<file path="src/rtl/uart_pkg.sv">
// rtl/uart_pkg.sv - shared UART receive types, frame constants and parameter checks
`timescale 1ns/1ps
package uart_pkg;

    typedef enum logic [2:0] {
        ST_IDLE,
        ST_START,
        ST_DATA,
        ST_PARITY,
        ST_STOP
    } rx_state_e;

    localparam int DATA_BITS       = 8;
    localparam int CNT_W           = 4;
    localparam int FRAME_BITS      = DATA_BITS + 2;
    localparam int FRAME_BITS_PAR  = DATA_BITS + 3;

    // Oversampling must be a power of two that fits the 4-bit cycle counter.
    function automatic bit os_legal(input int os);
        return (os == 1) || (os == 2) || (os == 4) || (os == 8) || (os == 16);
    endfunction

endpackage

</file>
<file path="src/rtl/sync_2ff.sv">
// rtl/sync_2ff.sv - two-flop synchronizer for an asynchronous single-bit input
`timescale 1ns/1ps
module sync_2ff #(
    parameter logic RESET_VAL = 1'b0
) (
    input  logic clk,
    input  logic rst,
    input  logic d,
    output logic q
);

    logic meta_q;
    logic sync_q;

    always_ff @(posedge clk) begin
        if (rst) begin
            meta_q <= RESET_VAL;
            sync_q <= RESET_VAL;
        end else begin
            meta_q <= d;
            sync_q <= meta_q;
        end
    end

    assign q = sync_q;

endmodule

</file>
<file path="src/rtl/receiver.sv">
// rtl/receiver.sv - UART serial receiver: start/data/parity/stop deframing into RBR
`timescale 1ns/1ps
module receiver #(
    parameter int OS        = 1,
    parameter bit PARITY_EN = 1'b0
) (
    input  logic       bclk,
    input  logic       rst,
    input  logic       rx_data,
    input  logic       rx_ack,
    output logic [7:0] RBR,
    output logic       rx_status,
    output logic       framing_err,
    output logic       parity_err,
    output logic       overrun_err
);
    import uart_pkg::*;

    if (!os_legal(OS)) begin : g_os_check
        $error("receiver: OS must be 1, 2, 4, 8 or 16");
    end

    localparam int               H         = OS / 2;
    localparam logic [CNT_W-1:0] HALF_LAST = (H > 0) ? CNT_W'(H - 1) : '0;
    localparam logic [CNT_W-1:0] BIT_LAST  = CNT_W'(OS - 1);
    localparam logic [2:0]       LAST_BIT  = 3'(DATA_BITS - 1);

    logic rx_s;

    sync_2ff #(.RESET_VAL(1'b1)) u_sync (
        .clk (bclk),
        .rst (rst),
        .d   (rx_data),
        .q   (rx_s)
    );

    rx_state_e        state_q, state_d;
    logic [CNT_W-1:0] cnt_q, cnt_d;
    logic [2:0]       bit_q, bit_d;
    logic [7:0]       shift_q, shift_d;
    logic             frm_perr_q, frm_perr_d;
    logic             stop_q, stop_d;
    logic             done_q, done_d;
    logic [7:0]       rbr_q, rbr_d;
    logic             status_q, status_d;
    logic             ferr_q, ferr_d;
    logic             perr_q, perr_d;
    logic             ovr_q, ovr_d;

    always_comb begin
        state_d    = state_q;
        cnt_d      = cnt_q;
        bit_d      = bit_q;
        shift_d    = shift_q;
        frm_perr_d = frm_perr_q;
        stop_d     = stop_q;
        done_d     = 1'b0;
        rbr_d      = rbr_q;
        status_d   = status_q;
        ferr_d     = ferr_q;
        perr_d     = perr_q;
        ovr_d      = ovr_q;

        // With OS=1 the detection cycle doubles as the start-bit sample.
        case (state_q)
            ST_IDLE: begin
                if (!rx_s) begin
                    cnt_d      = '0;
                    bit_d      = '0;
                    frm_perr_d = 1'b0;
                    state_d    = (OS == 1) ? ST_DATA : ST_START;
                end
            end
            ST_START: begin
                if (cnt_q == HALF_LAST) begin
                    cnt_d   = '0;
                    state_d = rx_s ? ST_IDLE : ST_DATA;
                end else begin
                    cnt_d = cnt_q + 1'b1;
                end
            end
            ST_DATA: begin
                if (cnt_q == BIT_LAST) begin
                    cnt_d   = '0;
                    shift_d = {rx_s, shift_q[7:1]};
                    bit_d   = bit_q + 3'd1;
                    if (bit_q == LAST_BIT) begin
                        state_d = PARITY_EN ? ST_PARITY : ST_STOP;
                    end
                end else begin
                    cnt_d = cnt_q + 1'b1;
                end
            end
            ST_PARITY: begin
                if (cnt_q == BIT_LAST) begin
                    cnt_d      = '0;
                    frm_perr_d = (^shift_q) ^ rx_s;
                    state_d    = ST_STOP;
                end else begin
                    cnt_d = cnt_q + 1'b1;
                end
            end
            ST_STOP: begin
                if (cnt_q == BIT_LAST) begin
                    cnt_d   = '0;
                    stop_d  = rx_s;
                    done_d  = 1'b1;
                    state_d = ST_IDLE;
                end else begin
                    cnt_d = cnt_q + 1'b1;
                end
            end
            default: state_d = ST_IDLE;
        endcase

        // Completion lands one cycle after the stop sample so the FSM can already re-arm.
        if (done_q) begin
            if (!status_q || rx_ack) begin
                rbr_d    = shift_q;
                ferr_d   = ~stop_q;
                perr_d   = frm_perr_q;
                status_d = 1'b1;
                if (rx_ack) begin
                    ovr_d = 1'b0;
                end
            end else begin
                ovr_d = 1'b1;
            end
        end else if (rx_ack) begin
            status_d = 1'b0;
            ovr_d    = 1'b0;
        end
    end

    always_ff @(posedge bclk) begin
        if (rst) begin
            state_q    <= ST_IDLE;
            cnt_q      <= '0;
            bit_q      <= '0;
            shift_q    <= '0;
            frm_perr_q <= 1'b0;
            stop_q     <= 1'b1;
            done_q     <= 1'b0;
            rbr_q      <= '0;
            status_q   <= 1'b0;
            ferr_q     <= 1'b0;
            perr_q     <= 1'b0;
            ovr_q      <= 1'b0;
        end else begin
            state_q    <= state_d;
            cnt_q      <= cnt_d;
            bit_q      <= bit_d;
            shift_q    <= shift_d;
            frm_perr_q <= frm_perr_d;
            stop_q     <= stop_d;
            done_q     <= done_d;
            rbr_q      <= rbr_d;
            status_q   <= status_d;
            ferr_q     <= ferr_d;
            perr_q     <= perr_d;
            ovr_q      <= ovr_d;
        end
    end

    assign RBR         = rbr_q;
    assign rx_status   = status_q;
    assign framing_err = ferr_q;
    assign parity_err  = perr_q;
    assign overrun_err = ovr_q;

endmodule

</file>
<file path="config.mk">
export PLATFORM = ihp-sg13g2
export DESIGN_NAME = receiver
export DESIGN_NICKNAME = d
export VERILOG_FILES = /design/src/rtl/uart_pkg.sv /design/src/rtl/sync_2ff.sv /design/src/rtl/receiver.sv
export SDC_FILE = /design/constraint.sdc
export NUM_CORES = 1
export LEC_CHECK = 0
export BUFFER_PORTS_ARGS = -buffer_cell sg13g2_buf_2
export CAP_MARGIN = 5
export CORE_MARGIN = 20
export CORE_UTILIZATION = 57
export CTS_BUF_LIST = sg13g2_buf_4 sg13g2_buf_8 sg13g2_buf_16
export CTS_CLUSTER_SIZE = 8
export DETAILED_ROUTE_END_ITERATION = 10
export GPL_TIMING_DRIVEN = 0
export PLACE_DENSITY = 0.78
export REMOVE_ABC_BUFFERS = 1
export SYNTH_ARGS = -nofsm -noshare
export SYNTH_HDL_FRONTEND = slang
export SYNTH_SLANG_ARGS = --single-unit
</file>
<file path="constraint.sdc">
create_clock -name bclk -period 1.3 [get_ports bclk]
set_input_delay 0.26 -clock bclk [delete_from_list [all_inputs] [get_ports bclk]]
set_output_delay 0.26 -clock bclk [all_outputs]
set_load 0.02 [all_outputs]
</file>
<file path="ihp-sg13g2_excerpts/config.mk">
# Some lines of ihp-sg13g2/config.mk
# The design's config.mk overrides what is set with ?=.
export DONT_USE_CELLS += \
sg13g2_lgcp_1 \
sg13g2_sighold \
sg13g2_slgcp_1 \
sg13g2_dfrbp_2
export IO_PLACER_V ?= Metal2
export IO_PLACER_H ?= Metal3
export CORE_MARGIN ?= 17.5
export PLACE_DENSITY ?= 0.65
export MIN_ROUTING_LAYER    ?= Metal2
export MAX_ROUTING_LAYER    ?= Metal5
</file>
<file path="ihp-sg13g2_excerpts/tech.lef">
# Some lines of ihp-sg13g2/lef/sg13g2_tech.lef
LAYER Metal2
  TYPE ROUTING ;
  DIRECTION VERTICAL ;
  PITCH 0.48 ;
  WIDTH 0.20 ;
END Metal2
LAYER Metal3
  TYPE ROUTING ;
  DIRECTION HORIZONTAL ;
  PITCH 0.42 ;
  WIDTH 0.20 ;
END Metal3
LAYER Metal4
  TYPE ROUTING ;
  DIRECTION VERTICAL ;
  PITCH 0.48 ;
  WIDTH 0.20 ;
END Metal4
LAYER Metal5
  TYPE ROUTING ;
  DIRECTION HORIZONTAL ;
  PITCH 0.42 ;
  WIDTH 0.20 ;
END Metal5
# Some lines of ihp-sg13g2/lef/sg13g2_stdcell.lef
SITE CoreSite
  CLASS CORE ;
  SIZE 0.48 BY 3.78 ;
END CoreSite
</file>
<file path="ihp-sg13g2_excerpts/setRC.tcl">
# Some lines of ihp-sg13g2/setRC.tcl
# Resistance in kohm and capacitance in pF, per um of wire. Final timing uses extracted values instead.
set_layer_rc -layer Metal2 -resistance 2.53519E-03 -capacitance 1.69121E-04
set_layer_rc -layer Metal3 -resistance 1.54329E-03 -capacitance 1.82832E-04
set_layer_rc -layer Metal4 -resistance 6.31424E-04 -capacitance 1.66454E-04
set_layer_rc -layer Metal5 -resistance 6.84051E-04 -capacitance 8.57431E-05
set_wire_rc -signal -resistance 2.07259E-03 -capacitance 1.73072E-04
set_wire_rc -clock -resistance 2.48603E-03 -capacitance 1.44812E-04
</file>
<file path="ihp-sg13g2_excerpts/cells.lib">
/* Excerpt of the cell library that the flow read, with its values unchanged. It holds, for a
   selection of cell families, the type with the most total area after synthesis (run 1). It also
   covers part of the worst setup path after layout (run 1). Delay tables are given for some arcs of
   that path, cut to the rows and columns near its slews and loads. Other cells, attributes and
   tables are omitted. */
/* ihp-sg13g2/lib/sg13g2_stdcell_typ_1p20V_25C.lib */
library (sg13g2_stdcell_typ_1p20V_25C) {
  delay_model : table_lookup;
  capacitive_load_unit (1,pf);
  leakage_power_unit : "1pW";
  time_unit : "1ns";
  voltage_unit : "1V";
  input_threshold_pct_fall : 50;
  input_threshold_pct_rise : 50;
  nom_temperature : 25;
  nom_voltage : 1.2;
  output_threshold_pct_fall : 50;
  output_threshold_pct_rise : 50;
  slew_lower_threshold_pct_fall : 20;
  slew_lower_threshold_pct_rise : 20;
  slew_upper_threshold_pct_fall : 80;
  slew_upper_threshold_pct_rise : 80;
  operating_conditions (sg13g2_stdcell_typ_1p20V_25C) {
    process : 1;
    temperature : 25;
    voltage : 1.2;
  }
  lu_table_template (TIMING_DELAY_7x7ds1) {
    variable_1 : input_net_transition;
    variable_2 : total_output_net_capacitance;
  }
  cell (sg13g2_a21oi_1) {
    area : 9.072;
    cell_leakage_power : 114.477;
    pin (Y) {
      direction : "output";
      function : "!((A1*A2)+B1)";
    }
    pin (A1) {
      direction : "input";
      capacitance : 0.00301392;
    }
    pin (A2) {
      direction : "input";
      capacitance : 0.00304949;
    }
    pin (B1) {
      direction : "input";
      capacitance : 0.00287829;
    }
  }
  cell (sg13g2_and2_1) {
    area : 9.072;
    pin (X) {
      direction : "output";
      function : "(A*B)";
      timing () {
        related_pin : "B";
        timing_sense : positive_unate;
        timing_type : combinational;
        cell_rise (TIMING_DELAY_7x7ds1) {
          index_1 ("0.0186, 0.0966, 0.174");
          index_2 ("0.001, 0.0234");
          values ( \
            "0.0708644, 0.139707", \
            "0.101782, 0.171414", \
            "0.12286, 0.19369" \
          );
        }
      }
    }
    pin (A) {
      direction : "input";
      capacitance : 0.00254256;
    }
    pin (B) {
      direction : "input";
      capacitance : 0.00253612;
    }
  }
  cell (sg13g2_buf_2) {
    area : 9.072;
    pin (X) {
      direction : "output";
      function : "A";
      timing () {
        related_pin : "A";
        timing_sense : positive_unate;
        timing_type : combinational;
        cell_rise (TIMING_DELAY_7x7ds1) {
          index_1 ("0.0186, 0.0966, 0.174");
          index_2 ("0.001, 0.0468");
          values ( \
            "0.0560683, 0.126202", \
            "0.0935084, 0.164723", \
            "0.117733, 0.190429" \
          );
        }
      }
    }
    pin (A) {
      direction : "input";
      capacitance : 0.00261926;
    }
  }
  cell (sg13g2_dfrbpq_1) {
    area : 48.9888;
    cell_leakage_power : 510.516;
    pin (Q) {
      direction : "output";
      function : "IQ";
      timing () {
        related_pin : "CLK";
        timing_sense : non_unate;
        timing_type : rising_edge;
        cell_fall (TIMING_DELAY_7x7ds1) {
          index_1 ("0.0186, 0.0966");
          index_2 ("0.001, 0.0234");
          values ( \
            "0.154285, 0.209118", \
            "0.191894, 0.246853" \
          );
        }
      }
    }
    pin (CLK) {
      direction : "input";
      capacitance : 0.00276968;
    }
    pin (D) {
      direction : "input";
      capacitance : 0.00141962;
    }
    pin (RESET_B) {
      direction : "input";
      capacitance : 0.00508666;
    }
    ff (IQ,IQN) {
      clear : "RESET_B'";
      clocked_on : "CLK";
      next_state : "D";
    }
  }
  cell (sg13g2_mux2_1) {
    area : 18.144;
    pin (X) {
      direction : "output";
      function : "(!S*A0)+(S*A1)";
      timing () {
        related_pin : "A0";
        timing_sense : positive_unate;
        timing_type : combinational;
        cell_rise (TIMING_DELAY_7x7ds1) {
          index_1 ("0.0186, 0.0966");
          index_2 ("0.001, 0.0234, 0.039");
          values ( \
            "0.0777625, 0.147273, 0.190965", \
            "0.112718, 0.182556, 0.226343" \
          );
        }
      }
    }
    pin (A0) {
      direction : "input";
      capacitance : 0.00278055;
    }
    pin (A1) {
      direction : "input";
      capacitance : 0.00288461;
    }
    pin (S) {
      direction : "input";
      capacitance : 0.00505031;
    }
  }
  cell (sg13g2_nand2_1) {
    area : 7.2576;
    cell_leakage_power : 81.2456;
    pin (Y) {
      direction : "output";
      function : "!(A*B)";
    }
    pin (A) {
      direction : "input";
      capacitance : 0.00288593;
    }
    pin (B) {
      direction : "input";
      capacitance : 0.00297812;
    }
  }
  cell (sg13g2_nor2b_1) {
    area : 9.072;
    pin (Y) {
      direction : "output";
      function : "!(A+!B_N)";
      timing () {
        related_pin : "B_N";
        timing_sense : positive_unate;
        timing_type : combinational;
        cell_rise (TIMING_DELAY_7x7ds1) {
          index_1 ("0.0186, 0.0966, 0.174");
          index_2 ("0.001, 0.0234, 0.039");
          values ( \
            "0.0718906, 0.203199, 0.292994", \
            "0.105429, 0.236985, 0.327056", \
            "0.126989, 0.258726, 0.348764" \
          );
        }
      }
    }
    pin (A) {
      direction : "input";
      capacitance : 0.00292348;
    }
    pin (B_N) {
      direction : "input";
      capacitance : 0.00226593;
    }
  }
  cell (sg13g2_nor4_2) {
    area : 21.7728;
    pin (Y) {
      direction : "output";
      function : "!(A+B+C+D)";
      timing () {
        related_pin : "B";
        timing_sense : negative_unate;
        timing_type : combinational;
        cell_rise (TIMING_DELAY_7x7ds1) {
          index_1 ("0.0186, 0.0966");
          index_2 ("0.001, 0.0468");
          values ( \
            "0.106402, 0.381209", \
            "0.131772, 0.407908" \
          );
        }
      }
    }
    pin (A) {
      direction : "input";
      capacitance : 0.00575888;
    }
    pin (B) {
      direction : "input";
      capacitance : 0.00571716;
    }
    pin (C) {
      direction : "input";
      capacitance : 0.00567206;
    }
    pin (D) {
      direction : "input";
      capacitance : 0.00553397;
    }
  }
}
</file>
; The excerpt's cells in the synthesized netlist (run 1)
[synth_cell_usage]
columns = cell_type, n, total_area_um2
row1 = dfrbpq_1, 32, 1567.6
row2 = a21oi_1, 31, 281.2
row3 = nand2_1, 35, 254.0
row4 = and2_1, 5, 45.4
row5 = nor2b_1, 5, 45.4
row6 = mux2_1, 2, 36.3
row7 = nor4_2, 1, 21.8
row8 = other types (21), 52, 513.5
row9 = total, 163, 2765.1

; Worst setup path after layout (run 1), arc by arc
; Loads are pin plus wire capacitance. Wire resistance can move a delay away from a plain table lookup.
[layout_path_start]
kind = register -> register
launch_clk_at_ns = 0.2093
[layout_arcs]
columns = cell_type, pins, edges, wire_delay_in_ns, in_slew_ns, fanout, output_load_pF, arc_delay_ns, t_out_ns
row1 = dfrbpq_1, CLK -> Q, rise -> fall, 0.0000, 0.0370, 5, 0.0218, 0.2139, 0.4232
row2 = nor4_2, B -> Y, fall -> rise, 0.0003, 0.0745, 2, 0.0093, 0.1748, 0.5983
row3 = buf_2, A -> X, rise -> rise, 0.0001, 0.1402, 8, 0.0378, 0.1647, 0.7632
row4 = and2_1, B -> X, rise -> rise, 0.0004, 0.0876, 2, 0.0099, 0.1260, 0.8896
row5 = buf_2, A -> X, rise -> rise, 0.0000, 0.0546, 8, 0.0376, 0.1295, 1.0191
row6 = mux2_1, A0 -> X, rise -> rise, 0.0001, 0.0859, 1, 0.0042, 0.1180, 1.1372
row7 = nor2b_1, B_N -> Y, rise -> rise, 0.0000, 0.0385, 1, 0.0043, 0.1000, 1.2373
[layout_path_end]
arrival_ns = 1.2374
t_required_ns = 1.3818
path_slack_ns = 0.1445

==> results of run 1 <==
-- worst max-delay path, delay by kind of cell, from the launching register on --
| kind | cells | cell delay [ns] |
|---|---|---|
| simple gates | 3 | 0.40 |
| mux | 1 | 0.12 |
| flops | 1 | 0.21 |
| buf+inv | 2 | 0.29 |
-- cell type report --
type	instances	area (um2)
Timing Repair Buffer	26	218
Sequential cell	32	1570
Clock buffer	9	131
Inverter	3	16.3
Multi-Input combinational cell	116	1070
Tie cell	33	240
Fill cell	210	1200
-- cells in the final DEF, fill, tap and decap left out, types with 5 or more instances in the layout --
cell / synthesis / final
and2_1: 5 / 5
nor2_1: 5 / 5
nand2_1: 35 / 35
dfrbpq_1: 32 / 32
a21oi_1: 31 / 31
buf_4: 0 / 9
nor3_1: 6 / 6
tiehi: 1 / 32
buf_1: 8 / 10
buf_2: 0 / 16
-- worst max-delay path by stage --
| stage | end | slack [ns] | depth (start not counted) |
|---|---|---|---|
| floorplan | bit_q[0] | 0.23 | 4 |
| global placement | bit_q[0] | 0.04 | 4 |
| detailed placement | bit_q[0] | 0.02 | 6 |
| CTS | bit_q[0] | 0.01 | 6 |
| global route | bit_q[0] | 0.02 | 6 |
| finish | bit_q[0] | 0.14 | 6 |
-- power breakdown --
group	total (mW)	internal, mW	switching [mW]
clock network	0.463	0.252	0.210
registers	1.33	1.33	0.00402
logic	0.0616	0.0192	0.0424
-- Yosys cell counts --
master and n:
nor3_1 6, nand2b_1 4, tiehi 1, o21ai_1 1
and3_1 1, nand2_2 1, a221oi_1 1, buf_1 8
inv_1 3, nor4_2 1, nor2_1 5, nand3b_1 2
nand2_1 35, or3_2 1, and4_2 1, dfrbpq_1 32
buf_8 2, and4_1 1, a21o_1 1, nor2b_1 5
and2_1 5, nor4_1 4, nand3_1 2, tielo 1
or2_1 4, mux2_1 2, nand4_1 2, a21oi_1 31
-- metal layers --
metal	routed length (um)	up-vias	GRT usage
Metal1	-	661	-
Metal5	0	-	0
Metal2	2330	524	0.144
Metal3	1730	28	0.0765
Metal4	148	0	0
-- metrics by stage --
stage	hold WS, ns	util
final	0.176	0.729
after global routing	0.160	0.729
after CTS	0.166	0.728
after detailed placement	0.276	0.698
after global placement	0.269	0.678
after floorplan	0.266	-
-- cell families after synthesis --
kind of cell | Yosys count | share of synthesized area
simple gates | 80 | 0.256
flops | 32 | 0.567
mux | 2 | 0.0131
compound gates | 34 | 0.115
other cells | 2 | 0.00525
buf+inv | 13 | 0.0440
-- flip-flops by register name (all words and copies together), names as in the netlist --
register	flops
state_q	2
overrun_err	1
RBR	8
rx_status	1
cnt_q	4
bit_q	3
done_q	1
u_sync.meta_q	1
framing_err	1
stop_q	1
u_sync.q	1
shift_q	8
-- timing repair --
| item | CTS | global route |
|---|---|---|
| endpoints found under the setup margin | 1 | 7 |
| endpoints found under the hold margin | 0 | 0 |
| gates resized for setup | 1 | 2 |
==> metrics.md, run 1 <==
| Metric | Value |
|---|---|
| Final HPWL DP | `3.22 mm` |
| Max stage delay on crit path | `0.21 ns` |
| Clk pin slew, worst setup/hold paths | `~0.040 ns` |
| Worst Tran Pin Value | `around 0.23 ns` |
| Required time worst endpoint | `approximately 1.4 ns` |
| Row count | `17` |
| Gr ovfl total | `0` |
| Worst reg2reg endpoint | `bit_q[0]` |
| Fin crit share | `0.889` |
| Drt drc | `0` |
| Crit Path Category | `reg -> reg` |
| Relative slew slack | `0.909` |
| Reg2reg start | `cnt_q[3]` |
| Setup TNS | `0 ns` |
| CTS root buffer | `buf_4` |
| Placed Cells | `210` |
| Fraction of layout cells with a size suffix above 1 | `0.137` |
| Power Total | `1.86 mW` |
| Num ports | `16` |
| Post-Layout Inst Area | `around 0.0032 mm2` |
| CTS max path bufs | `2` |
| Die Footprint | `approximately 0.012 mm2` |
| PwrDens | `574 mW/mm2` |
| Worst-path fanout max | `8` |
| Yosys cell types | `28` |
| Tap cell count | `0` |
| Core Region | `~0.0044 mm2` |
| Syn_area_per_cell | `roughly 17 um2` |
| Cell mode on critical path | `buf_2` |
| Max-slew violations | `0` |
| Outcome | `finished, final reports clean` |
| Number of buffers created by CTS | `9` |
| Worst Hold Path EP | `overrun_err` |
| GRT Overall Usage | `0.0529` |
| CP Capture Type | `flip-flop` |
| Initial antenna violation count | `0` |
| Vias in the first global route | `around 1200` |
| Critical path's slowest cell | `dfrbpq_1` |
| Yosys top cell by area | `dfrbpq_1` |
| Static leakage | `~88 nW` |
| DR vias | `about 1200` |
| CP Data Arrival Time | `roughly 1.2 ns` |
| Area overhead of the layout relative to synthesis | `17.1%` |
| Synth warn | `1` |
| Detailed Routing Iterations Pass 1 | `5` |
| Post-CTS setup buffer count | `0` |
| CTS tree | `done` |
| Die X | `around 110 um` |
| Final setup viols | `0` |
| Setup Skew | `0.00211 ns` |
| Hold Buf Count CTS | `0` |
| Die Y-Extent | `between 100 and 150 um` |
| Antenna Cells | `0` |
| Post-Route WL | `4.21 mm` |
| Post-Synthesis Cells | `about 160` |
| Register-to-Register Path Depth | `6` |
| DR WL/cell | `between 15 and 20 um` |
| First-pass GRT wire length | `about 7.1 mm` |
| Min cycle time layout | `1.16 ns` |
| Post-DP Area | `~0.0031 mm2` |
| Starting density of the core | `0.623` |
| Pre-CTS setup slack | `around 0.024 ns` |
| Hold path cells | `2` |
| Worst skew pair latency | `0.21 ns` |
| Post-synthesis sequential area ratio | `0.567` |
| Worst vdd ir | `~4.7 mV` |
| Max-fanout violation count | `0` |
| CP Cell Sequence | `nor4_2 > buf_2 > and2_1 > buf_2 > mux2_1 > nor2b_1` |
| Netlist Area Pre-Place | `0.00277 mm2` |
| Via/cell ratio | `5.54` |
| FMAX | `approximately 870 MHz` |
| Routed Antenna Nets | `0` |
| Largest net degree at the start of global routing | `9` |
| Finished Layout Cells | `~220` |
| Final setup margin | `0.144 ns` |
| Number of max-cap violations | `0` |
| Gp weighted congestion | `roughly 0.48` |
| Iteration-0 DRC Markers | `48` |
| Cells taking the most area after synthesis | `dfrbpq_1 (57%), a21oi_1 (10%), nand2_1 (9.2%), buf_1 (2.1%), nor3_1 (2.0%)` |
| Hold_sp | `rx_ack` |
| Final hold vios | `0` |
| Nets@finish | `225` |
| Crit path launch type | `flip-flop` |
| Clock Sinks | `32` |
| RSZ-0062 raised after global routing | `no` |
| Min-delay worst type | `in -> reg` |
| Synth top area share | `0.567` |
| Critical Path Start | `cnt_q[3]` |
| Synth Register Bits | `32` |
| Port buffer count | `14` |
| Htree depth | `3` |
| Reg2reg setup slack | `between 0.1 and 0.15 ns` |
No activity file was read; power rests on OpenSTA's default activity.
==> run 2: changes to the inputs <==
Settings changed: CORE_UTILIZATION 57 to 55, PLACE_DENSITY 0.78 to 0.76.
==> metrics.md, run 2 (same netlist as run 1, synthesis figures left out) <==
| Metric | Value |
|---|---|
| Max-slew violations | `0 (unchanged)` |
| Static leakage | `109 nW (+24%)` |
| GRT Overall Usage | `0.0516 (-0.00133)` |
| Fraction of layout cells with a size suffix above 1 | `0.137 (unchanged)` |
| Fin crit share | `0.888 (about the same)` |
| Worst Tran Pin Value | `0.234 ns (+0.00561 ns)` |
| Fill count | `249 (+19%)` |
| Via/cell ratio | `5.58 (+0.66%)` |
| Die Y-Extent | `111 um (+1.1%)` |
| Htree depth | `3 (unchanged)` |
| Reg power frac | `0.718 (about the same)` |
| Worst reg2reg endpoint | `bit_q[0]` |
| Logic pwr share | `0.033 (about the same)` |
| CP Capture Type | `flip-flop` |
| Final setup viols | `0 (unchanged)` |
| Setup TNS | `0 ns (unchanged)` |
| Clk pin slew, worst setup/hold paths | `0.04 ns (about the same)` |
| Die Footprint | `0.0123 mm2 (+2.3%)` |
| Storage cell area | `0.00157 mm2 (unchanged)` |
| First-pass GRT wire length | `6.77 mm (-5.1%)` |
| Final HPWL DP | `3.14 mm (-2.4%)` |
| Routed Antenna Nets | `0 (unchanged)` |
| Port buffer count | `14 (unchanged)` |
| Detailed Routing Iterations Pass 1 | `4 (-1)` |
| CP Cell Sequence | `nor4_2 > buf_2 > and2_1 > buf_2 > mux2_1 > nor2b_1` |
| Area overhead of the layout relative to synthesis | `17.1% (unchanged)` |
| DR WL/cell | `19.7 um (+2.5%)` |
| Crit path launch type | `flip-flop` |
| Setup Skew | `0.00375 ns (+0.00164 ns)` |
| Number of buffers created by CTS | `9 (unchanged)` |
| Critical path's slowest cell | `dfrbpq_1` |
| Final Hold Slack | `0.171 ns (-0.00478 ns)` |
| Most frequent cells in the layout | `nand2_1 (35), dfrbpq_1 (32), tiehi (32)` |
| Antenna Cells | `0 (unchanged)` |
| Max-fanout violation count | `0 (unchanged)` |
| Iteration-0 DRC Markers | `68 (+42%)` |
| Nets@finish | `225 (unchanged)` |
| Net Switching | `256 uW (-0.33%)` |
| Final hold vios | `0 (unchanged)` |
| CP Data Arrival Time | `1.24 ns (about the same)` |
| Worst-path fanout max | `8 (unchanged)` |
| Post-Route WL | `4.31 mm (+2.5%)` |
| Tap cell count | `0 (unchanged)` |
| DR vias | `1221 (+0.66%)` |
| Placed Cells | `210 (unchanged)` |
| Max stage delay on crit path | `0.23 ns (+0.02 ns)` |
| Post-DP Area | `0.00310 mm2 (unchanged)` |
| Required time worst endpoint | `1.39 ns (about the same)` |
| Hold_sp | `rx_ack` |
| Net Sw Frac | `0.138 (-0.000383)` |
| Hold path cells | `2 (unchanged)` |
| Starting density of the core | `0.576 (-0.0466)` |
| Relative slew slack | `0.907 (-0.00224)` |
| Reg2reg setup slack | `0.15 ns (about the same)` |
| Largest net degree at the start of global routing | `9 (unchanged)` |
| Clock power frac | `0.249 (about the same)` |
| PwrDens | `574 mW/mm2 (about the same)` |
| Worst vdd ir | `4.99 mV (+5.8%)` |
| Min-delay worst type | `in -> reg` |
| Die X | `111 um (+1.1%)` |
| Area of the multi-input gates | `0.00107 mm2 (unchanged)` |
| CTS max path bufs | `2 (unchanged)` |
| Reg2reg start | `cnt_q[1]` |
| Crit Path Category | `reg -> reg` |
| RSZ-0062 raised after global routing | `no` |
| Num ports | `16 (unchanged)` |
| Register-to-Register Path Depth | `6 (unchanged)` |
| Initial antenna violation count | `0 (unchanged)` |
| Gp weighted congestion | `0.491 (+2.4%)` |
| Worst Hold Path EP | `overrun_err` |
| Vias in the first global route | `1158 (-5.5%)` |
| Cell mode on critical path | `buf_2` |
| Drt drc | `0 (unchanged)` |
| Finished Layout Cells | `219 (unchanged)` |
| Post-Layout Inst Area | `0.00324 mm2 (unchanged)` |
| Outcome | `finished, final reports clean` |
| FMAX | `866 MHz (about the same)` |
| Worst skew pair latency | `0.22 ns (about the same)` |
| Clock Sinks | `32 (unchanged)` |
| Min cycle time layout | `1.15 ns (-0.00105 ns)` |
| Number of max-cap violations | `0 (unchanged)` |
| CTS tree | `done` |
| Row count | `18 (+1)` |
| Int Pwr | `1.60 mW (about the same)` |
| CTS root buffer | `buf_4` |
| Commonest non-fill, non-tap cell in the layout | `nand2_1` |
| Gr ovfl total | `0 (unchanged)` |
| Post-CTS setup buffer count | `0 (unchanged)` |
| Core Region | `0.00480 mm2 (+8.1%)` |
## run 2: cell counts in the layout (fill, tap and decap cells not counted)
No cell type changed its count.
## run 2: how the worst max path moves through the flow
stage	depth (start not counted)	from	slack (ns)	to
finish	6	cnt_q[1]	0.15	bit_q[0]
global placement	4	cnt_q[0]	0.05	bit_q[0]
floorplan	4	cnt_q[0]	0.23	bit_q[0]
CTS	6	state_q[1]	0.008	bit_q[0]
global route	6	cnt_q[3]	0.05	bit_q[0]
detailed placement	6	state_q[1]	0.03	bit_q[0]
## run 2: cell type report
cell class / count / area share
tie: 33 / 0.0740
inverter: 3 / 0.00504
multi-input combinational: 116 / 0.329
timing repair buffer: 26 / 0.0673
sequential: 32 / 0.484
clock buffer: 9 / 0.0404
## run 2: metrics by stage
stage,power [mW],util,setup slack [ns]
3_5_place_dp,1.41,0.646,0.0271
6_report,1.86,0.674,0.146
3_3_place_gp,1.40,0.627,0.0514
5_1_grt,1.92,0.674,0.0546
2_1_floorplan,1.38,-,0.230
4_1_cts,1.87,0.673,0.00764
## run 2: layer usage
| layer | routed length [um] | GRT usage | vias up |
|---|---|---|---|
| Metal5 | 0 | 0 | - |
| Metal4 | 96 | 0 | 0 |
| Metal3 | 1810 | 0.0754 | 32 |
| Metal2 | 2400 | 0.140 | 531 |
| Metal1 | - | - | 658 |
## run 2: power groups by stage
stage	registers, mW	clock network (mW)	logic, mW
4_1_cts	1.33	0.479	0.0580
2_1_floorplan	1.35	0	0.0331
3_5_place_dp	1.35	0	0.0578
5_1_grt	1.33	0.519	0.0692
3_3_place_gp	1.35	0	0.0479
6_report	1.33	0.463	0.0610
## run 2: worst max-delay path: cells and delay by family, from the launching register on
kind          cells  cell delay [ns]
simple gates      3             0.38
buf+inv           2             0.29
flops             1             0.23
mux               1             0.12
## run 2: repair_timing
action,in CTS,in global routing
hold buffers,0,0
resized for setup,0,3
endpoints found under the setup margin,0,5
==> run 3: changes to the inputs <==
--- a/config.mk
+++ b/config.mk
@@ -9,10 +9,10 @@
 export CAP_MARGIN = 5
 export CORE_MARGIN = 20
-export CORE_UTILIZATION = 55
+export CORE_UTILIZATION = 25
 export CTS_BUF_LIST = sg13g2_buf_4 sg13g2_buf_8 sg13g2_buf_16
 export CTS_CLUSTER_SIZE = 8
 export DETAILED_ROUTE_END_ITERATION = 10
 export GPL_TIMING_DRIVEN = 0
-export PLACE_DENSITY = 0.76
+export PLACE_DENSITY = 0.4
 export REMOVE_ABC_BUFFERS = 1
 export SYNTH_ARGS = -nofsm -noshare
==> constraint.sdc (replaced) <==
create_clock -name bclk -period 1 [get_ports bclk]
set_input_delay 0.1 -clock bclk [delete_from_list [all_inputs] [get_ports bclk]]
set_output_delay 0.1 -clock bclk [all_outputs]
set_load 0.02 [all_outputs]
==> metrics.md, run 3 (same netlist as run 1, synthesis figures left out) <==
| Metric | Value |
|---|---|
| Outcome | `complete, but fails checks` |
| Failing checks | `setup timing` |
| Crit path launch type | `flip-flop` |
| Via/cell ratio | `5.19 (-6.9%)` |
| CP Cell Sequence | `nor4_2 > buf_2 > buf_2 > nand3_1 > mux2_1 > or2_1` |
| Hold_sp | `rx_data` |
| CP Capture Type | `flip-flop` |
| Critical path's slowest cell | `dfrbpq_2` |
| Power Total | `2.47 mW (+33%)` |
| Number of buffers created by CTS | `9 (unchanged)` |
| Clock Sinks | `32 (unchanged)` |
| Area overhead of the layout relative to synthesis | `26.6%` |
| Nets@finish | `245 (+8.9%)` |
| GRT Overall Usage | `0.0355 (-0.0161)` |
| Die Footprint | `0.0211 mm2 (+71%)` |
| Hold path cells | `2 (unchanged)` |
| Initial antenna violation count | `0 (unchanged)` |
| Cell mode on critical path | `buf_2` |
| Port buffer count | `14 (unchanged)` |
| Setup Skew | `0.00534 ns (+0.00159 ns)` |
| Final Hold Slack | `0.0429 ns (-0.128 ns)` |
| Final HPWL DP | `3.63 mm (+16%)` |
| DR WL/cell | `21.2 um (+7.7%)` |
| Largest net degree at the start of global routing | `9 (unchanged)` |
| Starting density of the core | `0.259 (-0.317)` |
| Setup TNS | `-0.209 ns (-0.209 ns)` |
| Routed Antenna Nets | `0 (unchanged)` |
| Num ports | `16 (unchanged)` |
| CTS tree | `done` |
| Finished Layout Cells | `239 (+9.1%)` |
| Fin crit share | `1.07 (+0.178)` |
| Max stage delay on crit path | `0.20 ns (-0.03 ns)` |
| Antenna Cells | `0 (unchanged)` |
| Worst vdd ir | `8.58 mV (+72%)` |
| Drt drc | `0 (unchanged)` |
| DR vias | `1240 (+1.6%)` |
| Relative slew slack | `0.913 (+0.00620)` |
| Fraction of layout cells with a size suffix above 1 | `0.243 (+0.106)` |
| Required time worst endpoint | `1.11 ns (-0.28 ns)` |
| First-pass GRT wire length | `8.23 mm (+22%)` |
| FMAX | `938 MHz (+8.3%)` |
| Worst skew pair latency | `0.22 ns (about the same)` |
| Max-fanout violation count | `0 (unchanged)` |
| Final hold vios | `0 (unchanged)` |
| Most frequent cells in the layout | `tiehi (32), nand2_1 (31), a21oi_1 (28)` |
| Worst Hold Path EP | `u_sync.meta_q` |
| Reg2reg start | `cnt_q[0]` |
| Final setup margin | `-0.0658 ns (-0.211 ns)` |
| Fill count | `721 (+190%)` |
| Critical Path Start | `cnt_q[0]` |
| Row count | `27 (+9)` |
| Die X | `145 um (+31%)` |
| Iteration-0 DRC Markers | `53 (-22%)` |
| Clk pin slew, worst setup/hold paths | `0.04 ns (about the same)` |
| Reg2reg setup slack | `-0.07 ns (-0.21 ns)` |
| PwrDens | `705 mW/mm2 (+23%)` |
| Pre-CTS setup slack | `-0.424 ns (-0.451 ns)` |
| Crit Path Category | `reg -> reg` |
| CTS max path bufs | `2 (unchanged)` |
| Die Y-Extent | `145 um (+31%)` |
| Gr ovfl total | `0 (unchanged)` |
| Worst reg2reg endpoint | `stop_q` |
| Tap cell count | `0 (unchanged)` |
| RSZ-0062 raised after global routing | `yes` |
| CP Data Arrival Time | `1.17 ns (-0.07 ns)` |
| Placed Cells | `211 (+0.48%)` |
| Register-to-Register Path Depth | `6 (unchanged)` |
| Commonest non-fill, non-tap cell in the layout | `tiehi` |
| Core Region | `0.0107 mm2 (+120%)` |
| CTS root buffer | `buf_4` |
| Worst-path fanout max | `4 (-4)` |
| Worst Tran Pin Value | `0.218 ns (-0.0155 ns)` |
| Gp weighted congestion | `0.512 (+4.2%)` |
| Min-delay worst type | `in -> reg` |
| Min cycle time layout | `1.07 ns (-0.0887 ns)` |
| Detailed Routing Iterations Pass 1 | `4 (unchanged)` |
| Max-slew violations | `0 (unchanged)` |
| Vias in the first global route | `1299 (+12%)` |
| Static leakage | `458 nW (+320%)` |
| Final setup viols | `6 (+6)` |
| Post-Route WL | `5.07 mm (+18%)` |
| Number of max-cap violations | `0 (unchanged)` |
| Htree depth | `3 (unchanged)` |
## run 3: where the power goes
| group | switching, mW | internal [mW] |
|---|---|---|
| clock network | 0.302 | 0.328 |
| registers | 0.00841 | 1.73 |
| logic | 0.0586 | 0.0394 |
| total | 0.369 | 2.10 |
## run 3: how the worst max path moves through the flow
| stage | cells past startpoint | to | slack (ns) |
|---|---|---|---|
| final | 6 | stop_q | -0.07 |
| after global routing | 7 | bit_q[1] | -0.13 |
| after CTS | 7 | stop_q | -0.08 |
| after detailed placement | 7 | bit_q[0] | -0.42 |
| after global placement | 4 | bit_q[0] | -0.31 |
| after floorplan | 4 | bit_q[0] | -0.07 |
## run 3: routing by layer
layer   vias to the layer above  wire, um  GRT usage  part of all wire
Metal1                      697         -          -                 -
Metal2                      531      2890     0.0944              0.57
Metal3                       12      2150     0.0527              0.42
Metal4                        0        33          0            0.0065
Metal5                        -         0          0                 0
## run 3: critical path, delay by kind of cell, from the launching register on
| family | cells | cell delay, ns |
|---|---|---|
| and+or+nand+nor | 3 | 0.38 |
| muxes | 1 | 0.15 |
| DFF | 1 | 0.20 |
| buffers and inverters | 2 | 0.21 |
## run 3: what timing repair did
| item | in CTS | in global routing |
|---|---|---|
| hold buffers | 0 | 1 |
| endpoints found under the setup margin | 19 | 20 |
| endpoints found under the hold margin | 0 | 1 |
| setup buffers | 20 | 4 |
| resized for setup | 17 | 18 |
| pin swaps | 5 | 6 |
## run 3: per-stage QoR
stage	instance area (um2)	util
5_1_grt	3500	0.328
6_report	3500	0.328
3_3_place_gp	3010	0.282
2_1_floorplan	2880	-
4_1_cts	3430	0.321
3_5_place_dp	3110	0.291
## run 3: area by class of cell
class | instances | area, um2 | area share
inverters | 3 | 20.0 | 0.00570
repair buffers | 46 | 426 | 0.122
tie cells | 33 | 240 | 0.0684
multi-input cells | 116 | 1110 | 0.317
clock buffers | 9 | 131 | 0.0373
flip-flops and latches | 32 | 1580 | 0.450
